--- src/rtl/imm_ext_arbiter.sv ---
// imm_ext_arbiter: two requesters share one immediate-extension unit.
// Round-robin grant, valid/ready on both sides, single registered result slot.
// Optional statistics counters are built when IMM_EXT_STATS_EN is defined.
module imm_ext_arbiter #(
    parameter int unsigned IMM_W  = 16,
    parameter int unsigned DATA_W = 32,
    parameter int unsigned CNT_W  = 16
) (
    input  logic              clk,
    input  logic              rst_n,
    input  logic [1:0]        req_valid,
    input  logic [IMM_W-1:0]  req_imm0,
    input  logic [IMM_W-1:0]  req_imm1,
    input  logic [1:0]        req_mode0,
    input  logic [1:0]        req_mode1,
    output logic [1:0]        req_ready,
    output logic              out_valid,
    input  logic              out_ready,
    output logic [DATA_W-1:0] out_data,
    output logic              out_id
`ifdef IMM_EXT_STATS_EN
    ,
    output logic [CNT_W-1:0]  gnt_cnt0,
    output logic [CNT_W-1:0]  gnt_cnt1,
    output logic [CNT_W-1:0]  stall_cnt
`endif
);

    // Elaboration-time parameter sanity checks
    if (DATA_W < IMM_W + 2) begin : g_bad_data_w
        $error("DATA_W must be at least IMM_W+2");
    end
    if (CNT_W == 0) begin : g_bad_cnt_w
        $error("CNT_W must be nonzero");
    end

    typedef enum logic [0:0] {StEmpty, StFull} state_e;

    state_e              state_q;
    logic [DATA_W-1:0]   data_q;
    logic                id_q;
    logic                last_gnt_q;

    logic [1:0]          gnt;
    logic                can_accept;
    logic                xfer;
    logic                pop;
    logic                sel;
    logic [IMM_W-1:0]    sel_imm;
    logic [1:0]          sel_mode;
    logic [DATA_W-1:0]   sext;
    logic [DATA_W-1:0]   ext_data;

    assign out_valid  = (state_q == StFull);
    assign out_data   = data_q;
    assign out_id     = id_q;
    assign pop        = out_valid & out_ready;
    assign can_accept = ~out_valid | out_ready;
    // Nothing may be accepted while reset is asserted.
    assign req_ready  = gnt & {2{can_accept & rst_n}};
    assign xfer       = |(req_valid & req_ready);
    assign sel        = req_ready[1];

    // Round-robin grant: on contention the port that did not win last goes
    always_comb begin
        gnt = 2'b00;
        case (req_valid)
            2'b01:   gnt = 2'b01;
            2'b10:   gnt = 2'b10;
            2'b11:   gnt = last_gnt_q ? 2'b01 : 2'b10;
            default: gnt = 2'b00;
        endcase
    end

    // Select the granted operand and extend it according to its mode
    always_comb begin
        sel_imm  = sel ? req_imm1 : req_imm0;
        sel_mode = sel ? req_mode1 : req_mode0;
        sext     = {{(DATA_W-IMM_W){sel_imm[IMM_W-1]}}, sel_imm};
        ext_data = sext;
        case (sel_mode)
            2'b00:   ext_data = sext;
            2'b01:   ext_data = {{(DATA_W-IMM_W){1'b0}}, sel_imm};
            2'b10:   ext_data = {sel_imm, {(DATA_W-IMM_W){1'b0}}};
            2'b11:   ext_data = sext << 2;
            default: ext_data = sext;
        endcase
    end

    // Result-slot FSM; priority rotates only on a completed transfer
    always_ff @(posedge clk or negedge rst_n) begin
        if (!rst_n) begin
            state_q    <= StEmpty;
            data_q     <= '0;
            id_q       <= 1'b0;
            last_gnt_q <= 1'b1;
        end else begin
            case (state_q)
                StEmpty: begin
                    if (xfer) begin
                        state_q <= StFull;
                    end
                end
                StFull: begin
                    if (pop && !xfer) begin
                        state_q <= StEmpty;
                    end
                end
                default: state_q <= StEmpty;
            endcase
            if (xfer) begin
                data_q     <= ext_data;
                id_q       <= sel;
                last_gnt_q <= sel;
            end
        end
    end

`ifdef IMM_EXT_STATS_EN
    logic [CNT_W-1:0] gnt_cnt0_q;
    logic [CNT_W-1:0] gnt_cnt1_q;
    logic [CNT_W-1:0] stall_cnt_q;
    logic [CNT_W-1:0] cnt_one;

    assign cnt_one   = {{(CNT_W-1){1'b0}}, 1'b1};
    assign gnt_cnt0  = gnt_cnt0_q;
    assign gnt_cnt1  = gnt_cnt1_q;
    assign stall_cnt = stall_cnt_q;

    // Saturating per-port transfer and stall counters
    always_ff @(posedge clk or negedge rst_n) begin
        if (!rst_n) begin
            gnt_cnt0_q  <= '0;
            gnt_cnt1_q  <= '0;
            stall_cnt_q <= '0;
        end else begin
            if (xfer && !sel && gnt_cnt0_q != '1) begin
                gnt_cnt0_q <= gnt_cnt0_q + cnt_one;
            end
            if (xfer && sel && gnt_cnt1_q != '1) begin
                gnt_cnt1_q <= gnt_cnt1_q + cnt_one;
            end
            if ((|req_valid) && !xfer && stall_cnt_q != '1) begin
                stall_cnt_q <= stall_cnt_q + cnt_one;
            end
        end
    end
`endif

endmodule

--- config.mk ---
export PLATFORM = ihp-sg13g2
export DESIGN_NAME = imm_ext_arbiter
export DESIGN_NICKNAME = d
export VERILOG_FILES = /design/src/rtl/imm_ext_arbiter.sv
export SDC_FILE = /design/constraint.sdc
export NUM_CORES = 1
export LEC_CHECK = 0
export ABC_AREA = 1
export BUFFER_PORTS_ARGS = -buffer_cell sg13g2_buf_2
export CAP_MARGIN = 5
export CORE_AREA = 20 20 111 114
export DETAILED_ROUTE_END_ITERATION = 8
export DIE_AREA = 0 0 131 134
export PLACE_DENSITY = 0.75
export SLEW_MARGIN = 5
export SYNTH_ARGS = -nofsm -noshare
export SYNTH_HDL_FRONTEND = slang
export SYNTH_SLANG_ARGS = --single-unit
--- constraint.sdc ---
create_clock -name clk -period 1.15 [get_ports clk]
set_input_delay 0.23 -clock clk [delete_from_list [all_inputs] [get_ports clk]]
set_output_delay 0.23 -clock clk [all_outputs]
set_load 0.02 [all_outputs]
==> impl_metrics.yaml, run 1 <==
routing:
  drt-total-wl_um: 10800
  drt_iter0_drc: 178
  drt-pass1-iter-count: 4
  viasPerCell: 5.49
  drc_errors: 0
  post_drt_wl_per_cell_um: 24.2
  vias: 2441
  ant_nets: 0
pwr:
  ir_worst_vdd_mv: 8.87
  powerDensity_nw_per_um2: 859
  leakage_nw: 201
  combinationalPowerShare: 0.410
  power_switching_mw: 1.49
  power_mw: 5.14
  p_int_mw: 3.65
  clkPwrFrac: 0.117
  p_seq_frac: 0.472
  swShare: 0.290
worst_setup_path:
  end_kind: "flop"
  crit_fanout: 8
  worstSetupPathType: "reg2reg"
  crit_required_ns: 1.25
  crit_chain: "nand2_2, nand2_2, buf_2, buf_8, buf_2, buf_8, nand3_1, nand2_2, nand3_1, nand2_1, nor2_1, nor2b_1"
  cpMostUsedCell: "nand2_2"
  r2r_start: "last_gnt_q"
  critPathLaunchType: "flop"
  regToRegSetupSlack_ns: -0.10
  cp_slowest_cell: "dfrbpq_2"
  cpPeakStageDelay_ns: 0.20
  reg2regPathDepth: 12
  rr_endpoint: "out_data[17]"
  critPathArrivalTime_ns: 1.35
floorplan:
  fp.dieH_um: 134
  start_util: 0.460
  core_um2: 8230
  nWellTaps: 0
  io_pins: 77
  die-area_um2: 17600
  die_w_um: 131
  rows: 24
run_status:
  violations: "negative setup slack"
  outcome: "finished, violations left"
synth:
  synth_warnings: 1
  synth-seq-cells: 35
  syn_nets: 318
  syn_inst: 277
  synth-compound-area-share: 0.0316
  synth_comb_area_leader: "simple AND/OR/NAND/NOR gates"
  syn_area_um2: 3790
  synthXorXnorAreaFrac: 0
  synth_mux_area_frac: 0
  ys_seq_area_frac: 0.453
  yosys.area_share.simple: 0.446
  avgSynthCellArea_um2: 13.7
  yosysUniqueCellTypes: 21
sta:
  slew_viol_final: 0
  period_share: 1.09
  drv_fanout: 0
  final_hold_viol_count: 0
  slew_headroom: 0.904
  max_clock_freq_mhz: 799
  worst_pin_slew_ns: 0.242
  rsz0062_at_grt: "true"
  skew_ns: 0.0126
  final.min_clock_period_ns: 1.25
  final-setup-viol-count: 32
  worst_slack_ns: -0.101
  tns_ns: -1.46
global_routing:
  antenna_found_initial: 0
  grt_max_degree: 9
  grt_pass1_vias: 2436
  grt_pass1_wl_um: 15000
  grt-ovfl-total: 0
  track_usage: 0.0774
clocking:
  clk_pin_slew_ns: 0.05
  clockBufferDepth: 2
  clock_latency_ns: 0.23
  ctsHtreeMaxLevel: 3
  cts_tree: "built"
  numCtsBuffers: 9
  cts.sinks: 35
  ctsHoldBuffers: 0
  cts_root_buffer: "buf_4"
place:
  dp_hpwl_um: 7740
  portBuffers: 76
  globalplace.congestion: 0.589
finish:
  multiInputGateArea_um2: 1940
  fill_cells: 368
  layout_commonest_cell: "buf_2"
  layout_common_cells: "buf_2, nand3_1, nand2_1"
  register_area_um2: 1720
  area_growth_pct: 57.9
  diodes: 0
  drive_gt1_frac: 0.413
  fin_nets: 483
min_path:
  hold_class: "in2reg"
  hold_start: "out_ready"
  hold_path_end: "out_valid"
  min_path_cells: 3
job:
  cap_violations: 0
==> power groups by stage <==
stage | combinational [mW] | sequential, mW | clock (mW)
6_report | 2.11 | 2.43 | 0.603
5_1_grt | 2.26 | 2.46 | 0.667
4_1_cts | 1.85 | 2.43 | 0.615
3_5_place_dp | 1.72 | 2.44 | 0
3_3_place_gp | 1.69 | 2.43 | 0
2_1_floorplan | 0.668 | 2.68 | 0
==> final cells by class <==
class / instances / area share
inverter: 11 / 0.0134
multi-input combinational: 214 / 0.324
clock buffer: 9 / 0.0219
sequential: 35 / 0.287
timing repair buffer: 171 / 0.349
clock inverter: 5 / 0.00455
==> flip-flops by register name, indices dropped and copies added (netlist names) <==
signal      cells
out_data       32
last_gnt_q      1
out_id          1
out_valid       1
==> metrics by stage <==
step | setup slack (ns) | hold slack [ns] | utilization | area [um2] | std cells
floorplan | 0.0249 | 0.292 | - | 3790 | 277
global placement | -0.129 | 0.286 | 0.610 | 5020 | 409
detailed placement | -0.280 | 0.299 | 0.610 | 5020 | 410
CTS | -0.0282 | 0.229 | 0.666 | 5480 | 438
global route | -0.160 | 0.247 | 0.726 | 5980 | 445
finish | -0.101 | 0.256 | 0.726 | 5980 | 445
==> routing by layer <==
layer   vias to the layer above  GRT usage  wire length [um]  part of all wire
Metal1                     1259          -                 -                 -
Metal2                     1102      0.196              5850              0.54
Metal3                       80      0.124              4500              0.42
Metal4                        0          0               402             0.037
Metal5                        -          0                 0                 0
==> cells by family after synthesis <==
kind of cell	count (synthesis)
simple gates	203
flops	35
buf+inv	28
compound gates	11
==> worst max-delay path: cells and delay by family (launching register included) <==
kind | cells | cell delay [ns]
DFF | 1 | 0.20
buffers and inverters | 4 | 0.35
and+or+nand+nor | 8 | 0.58
==> synthesized netlist by cell type, drive strengths merged <==
cell type	count	area [um2]
nand2	88	660
nand3	61	553
dfrbpq	35	1710
nor2	21	167
buf	17	201
nand2b	17	160
nor2b	15	136
inv	11	61.7
a21oi	4	41.7
a21o	3	38.1
a22oi	2	21.7
o21ai	2	18.1
nand3b	1	12.7
==> worst max path at each step <==
stage	from	endpoint	slack (ns)	cells after the start
floorplan	out_ready	out_data[4]	0.02	9
global placement	rst_n	out_data[23]	-0.13	12
detailed placement	req_valid[0]	out_data[9]	-0.28	13
CTS	out_valid	req_ready[0]	-0.03	6
global route	last_gnt_q	out_data[17]	-0.16	12
finish	last_gnt_q	out_data[17]	-0.10	12
==> timing repair <==
action	in CTS	in global routing
resized for setup	29	66
setup buffers	14	14
setup endpoints to repair	31	36
pin swaps	8	21
No activity file was read; power rests on OpenSTA's default activity.
==> inputs of run 2 (changes only) <==
--- a/config.mk
+++ b/config.mk
@@ -6,12 +6,13 @@
 export NUM_CORES = 1
 export LEC_CHECK = 0
 export ABC_AREA = 1
-export BUFFER_PORTS_ARGS = -buffer_cell sg13g2_buf_2
+export BUFFER_PORTS_ARGS = -buffer_cell sg13g2_buf_4
 export CAP_MARGIN = 5
 export CORE_AREA = 20 20 111 114
 export DETAILED_ROUTE_END_ITERATION = 8
 export DIE_AREA = 0 0 131 134
 export PLACE_DENSITY = 0.75
+export SETUP_SLACK_MARGIN = 0.02
 export SLEW_MARGIN = 5
 export SYNTH_ARGS = -nofsm -noshare
 export SYNTH_HDL_FRONTEND = slang
==> impl_metrics.yaml, run 2 (same netlist as run 1, synthesis figures left out) <==
global_routing:
  grt_max_degree: 9
  grt_pass1_vias: 2404
  grt-ovfl-total: 0
  grt_pass1_wl_um: 15600
  antenna_found_initial: 0
  track_usage: 0.0806
finish:
  largest_reg_flops: 32
  fill_cells: 340
  instances_no_fill: 443
  multiInputGateArea_um2: 2000
  register_area_um2: 1720
  fin_nets: 481
  layout_common_cells: "buf_4, nand3_1, buf_1"
  final_util: 0.764
  drive_gt1_frac: 0.440
  layout_commonest_cell: "buf_4"
  diodes: 0
  area_growth_pct: 66.0
routing:
  wl_metal4_um: 474
  drt_iter0_drc: 162
  wl_metal3_um: 4490
  post_drt_wl_per_cell_um: 24.8
  drc_errors: 0
  drt-pass1-iter-count: 4
  viasPerCell: 5.58
  metal2Wirelength_um: 6010
  drt-total-wl_um: 11000
  ant_nets: 0
  vias: 2474
place:
  dp_hpwl_um: 7920
  portBuffers: 76
  globalplace.congestion: 0.563
  post-place-cells: 411
clocking:
  clockBufferDepth: 2
  numCtsBuffers: 9
  cts_tree: "built"
  clk_pin_slew_ns: 0.05
  ctsHoldBuffers: 0
  cts.sinks: 35
  ctsHtreeMaxLevel: 3
  cts_root_buffer: "buf_4"
  clock_latency_ns: 0.23
worst_setup_path:
  critPathLaunchType: "flop"
  worstSetupPathType: "reg2reg"
  cpPeakStageDelay_ns: 0.20
  cp_slowest_cell: "dfrbpq_2"
  worstSetupStartpoint: "out_valid"
  crit_chain: "a21oi_2, buf_1, nand2_2, buf_1, buf_8, nand2_2, nand2_2, nor2_2, buf_2, nand2_2, o21ai_1"
  r2r_start: "out_valid"
  crit_required_ns: 1.24
  cpMostUsedCell: "nand2_2"
  end_kind: "flop"
  crit_fanout: 5
  critPathArrivalTime_ns: 1.35
sta:
  final_hold_viol_count: 0
  worst_slack_ns: -0.113
  max_clock_freq_mhz: 792
  period_share: 1.10
  slew_viol_final: 0
  skew_ns: 0.0112
  final-setup-viol-count: 33
  drv_fanout: 0
  final.min_clock_period_ns: 1.26
  worst_pin_slew_ns: 0.270
  rsz0062_at_grt: "true"
  slew_headroom: 0.892
pwr:
  ir_worst_vdd_mv: 12.7
  leakage_nw: 191
  powerDensity_nw_per_um2: 846
floorplan:
  die-area_um2: 17600
  core_um2: 8230
  rows: 24
  io_pins: 77
  fp.dieH_um: 134
  nWellTaps: 0
  die_w_um: 131
  start_util: 0.460
min_path:
  hold_start: "out_ready"
  hold_class: "in2reg"
run_status:
  outcome: "finished, violations left"
  violations: "negative setup slack"
job:
  cap_violations: 0
[run 2: worst paths after layout]
path	depth (start not counted)	slack [ns]	endpoint
worst min-delay path	4	0.30	out_valid
max in group asynchronous	4	0.33	out_data[14]
worst max register to register	11	-0.11	out_data[0]
min in group asynchronous	2	0.34	out_data[4]
worst min register to register	2	0.31	out_data[9]
worst max-delay path	11	-0.11	out_data[0]
[run 2: where the power goes]
| group | switching [mW] | internal, mW |
|---|---|---|
| combinational | 1.03 | 1.23 |
| sequential | 0.167 | 2.27 |
| clock | 0.314 | 0.300 |
[run 2: cell type report]
cell class,count,share of cell area
Clock inverter,5,0.00433
Clock buffer,9,0.0208
Timing Repair Buffer,169,0.371
Inverter,11,0.0127
Multi-Input combinational cell,214,0.318
Sequential cell,35,0.273
[run 2: through the flow]
| step | power, mW | hold slack (ns) | cell area (um2) | TNS, ns | setup slack, ns |
|---|---|---|---|---|---|
| global placement | 4.31 | 0.293 | 5360 | -2.27 | -0.0996 |
| finish | 5.32 | 0.304 | 6290 | -2.60 | -0.113 |
| floorplan | 3.35 | 0.292 | 3790 | 0 | 0.0249 |
| detailed placement | 4.35 | 0.294 | 5360 | -3.31 | -0.126 |
| global route | 5.58 | 0.297 | 6290 | -5.96 | -0.224 |
| CTS | 5.09 | 0.294 | 5770 | -0.0633 | -0.0112 |
[run 2: per-layer routing]
layer | vias to the layer above | global-route usage | share of wire
Metal5 | - | 0 | 0
Metal4 | 0 | 0.000275 | 0.043
Metal3 | 85 | 0.121 | 0.41
Metal2 | 1136 | 0.214 | 0.55
Metal1 | 1253 | - | -
[run 2: critical path: cells and delay by family (launching register included)]
kind,cells,cell delay [ns]
compound gates,2,0.16
flops,1,0.20
buf+inv,4,0.40
simple gates,5,0.36
[run 2: what timing repair did]
action,4_1_cts,5_1_grt
pin swaps,4,24
setup buffers,10,13
setup endpoints to repair,25,36
gates cloned,0,0
gates resized for setup,25,84
==> inputs of run 3 (changes only) <==
--- a/config.mk
+++ b/config.mk
@@ -13,7 +13,9 @@
 export DIE_AREA = 0 0 131 134
 export PLACE_DENSITY = 0.75
 export SETUP_SLACK_MARGIN = 0.02
+export SKIP_LAST_GASP = 1
 export SLEW_MARGIN = 5
 export SYNTH_ARGS = -nofsm -noshare
 export SYNTH_HDL_FRONTEND = slang
 export SYNTH_SLANG_ARGS = --single-unit
+export TNS_END_PERCENT = 20
==> impl_metrics.yaml, run 3 (same netlist as run 1, synthesis figures left out) <==
run_status:
  outcome: "finished, violations left"
  violations: "negative setup slack"
min_path:
  hold_class: "in2reg"
  hold_start: "out_ready"
  hold_path_end: "out_valid"
  min_path_cells: 4
routing:
  metal2Wirelength_um: 5580
  post_drt_wl_per_cell_um: 22.9
  ant_nets: 0
  wl_metal4_um: 206
  dr.max_layer_used: "Metal4"
  drt_iter0_drc: 101
  drc_errors: 0
  wl_metal3_um: 4270
  vias: 2304
  drt-total-wl_um: 10100
  drt-pass1-iter-count: 4
  viasPerCell: 5.26
finish:
  layout_common_cells: "buf_4, nand2_1, nand3_1"
  layout_commonest_cell: "buf_4"
  diodes: 0
  fin_nets: 476
  largest_reg_flops: 32
  drive_gt1_frac: 0.315
  final_area_um2: 5810
  area_growth_pct: 53.3
  fill_cells: 411
  final_util: 0.705
place:
  globalplace.congestion: 0.563
  portBuffers: 76
  placed_area_um2: 5360
  dp_hpwl_um: 7920
worst_setup_path:
  rr_endpoint: "out_data[9]"
  critPathLaunchType: "flop"
  reg2regPathDepth: 10
  crit_fanout: 8
  worstSetupPathType: "reg2reg"
  critPathArrivalTime_ns: 1.32
  end_kind: "flop"
  crit_required_ns: 1.24
  r2r_start: "out_valid"
  regToRegSetupSlack_ns: -0.08
sta:
  worst_pin_slew_ns: 0.245
  whs_ns: 0.307
  slew_headroom: 0.902
  rsz0062_at_grt: "true"
  worst_slack_ns: -0.0783
  period_share: 1.07
  final_hold_viol_count: 0
  skew_ns: 0.00773
  slew_viol_final: 0
  drv_fanout: 0
  final.min_clock_period_ns: 1.23
  max_clock_freq_mhz: 814
  final-setup-viol-count: 34
floorplan:
  nWellTaps: 0
  fp.dieH_um: 134
  rows: 24
  die_w_um: 131
  start_util: 0.460
  core_um2: 8230
  io_pins: 77
  die-area_um2: 17600
global_routing:
  grt-ovfl-total: 0
  antenna_found_initial: 0
  grt_pass1_wl_um: 15600
  grt_max_degree: 9
  track_usage: 0.0808
  grt_pass1_vias: 2403
pwr:
  power_mw: 5.06
  ir_worst_vdd_mv: 10.0
  powerDensity_nw_per_um2: 872
  leakage_nw: 201
clocking:
  cts_tree: "built"
  clock_latency_ns: 0.23
  ctsHtreeMaxLevel: 3
  clockBufferDepth: 2
  cts.sinks: 35
  numCtsBuffers: 9
  clk_pin_slew_ns: 0.05
  cts_root_buffer: "buf_4"
  ctsHoldBuffers: 0
job:
  cap_violations: 0
-- run 3: cell types whose count changed in the layout (fill, tap and decap cells not counted), moves of 4 or more --
cell	previous run	this run
buf_2	15	11
nor2_2	17	7
buf_8	22	15
nand2_2	41	12
nand2_1	47	76
buf_1	50	60
buf_16	4	0
nor2_1	4	14
-- run 3: layer usage --
| layer | vias up | GRT usage |
|---|---|---|
| Metal5 | - | 0 |
| Metal1 | 1243 | - |
| Metal4 | 0 | 0.000275 |
| Metal3 | 37 | 0.121 |
| Metal2 | 1024 | 0.215 |
-- run 3: area by class of cell --
cell class | instances | area [um2] | area share
clock buffer | 9 | 131 | 0.0225
inverter | 11 | 68.9 | 0.0119
multi-input combinational | 214 | 1840 | 0.317
clock inverter | 5 | 27.2 | 0.00469
sequential | 35 | 1720 | 0.296
timing repair buffer | 164 | 2020 | 0.348
-- run 3: what timing repair did --
item	4_1_cts	5_1_grt
setup buffers	10	4
endpoints found under the setup margin	25	36
resized for setup	20	12
pin swaps	2	3
-- run 3: metrics by stage --
stage                     setup TNS [ns]  setup WS, ns  std cells
after floorplan                        0        0.0249        277
after global placement             -2.27       -0.0996        411
after detailed placement           -3.31        -0.126        411
after CTS                        -0.0585       -0.0112        435
after global routing               -4.90        -0.183        438
final                              -1.43       -0.0783        438
-- run 3: how the worst max path moves through the flow --
| stage | start | to | slack (ns) |
|---|---|---|---|
| floorplan | out_ready | out_data[4] | 0.02 |
| global placement | out_ready | out_data[19] | -0.1 |
| detailed placement | out_ready | out_data[29] | -0.13 |
| CTS | out_valid | req_ready[0] | -0.01 |
| global route | out_valid | out_data[29] | -0.18 |
| finish | out_valid | out_data[9] | -0.08 |
-- run 3: critical path, stage by stage, from the launching register on --
cell and delay (ns):
dfrbpq_2 0.20, a21oi_2 0.10, buf_1 0.11, nand2_2 0.10
nand2b_1 0.07, nand2_2 0.07, buf_1 0.09, nor2_2 0.06
buf_4 0.12, nand2_1 0.07, a22oi_1 0.10
-- run 3: report_power, final --
part	internal (mW)	switching [mW]
clock network	0.300	0.309
logic	1.07	0.937
registers	2.28	0.166
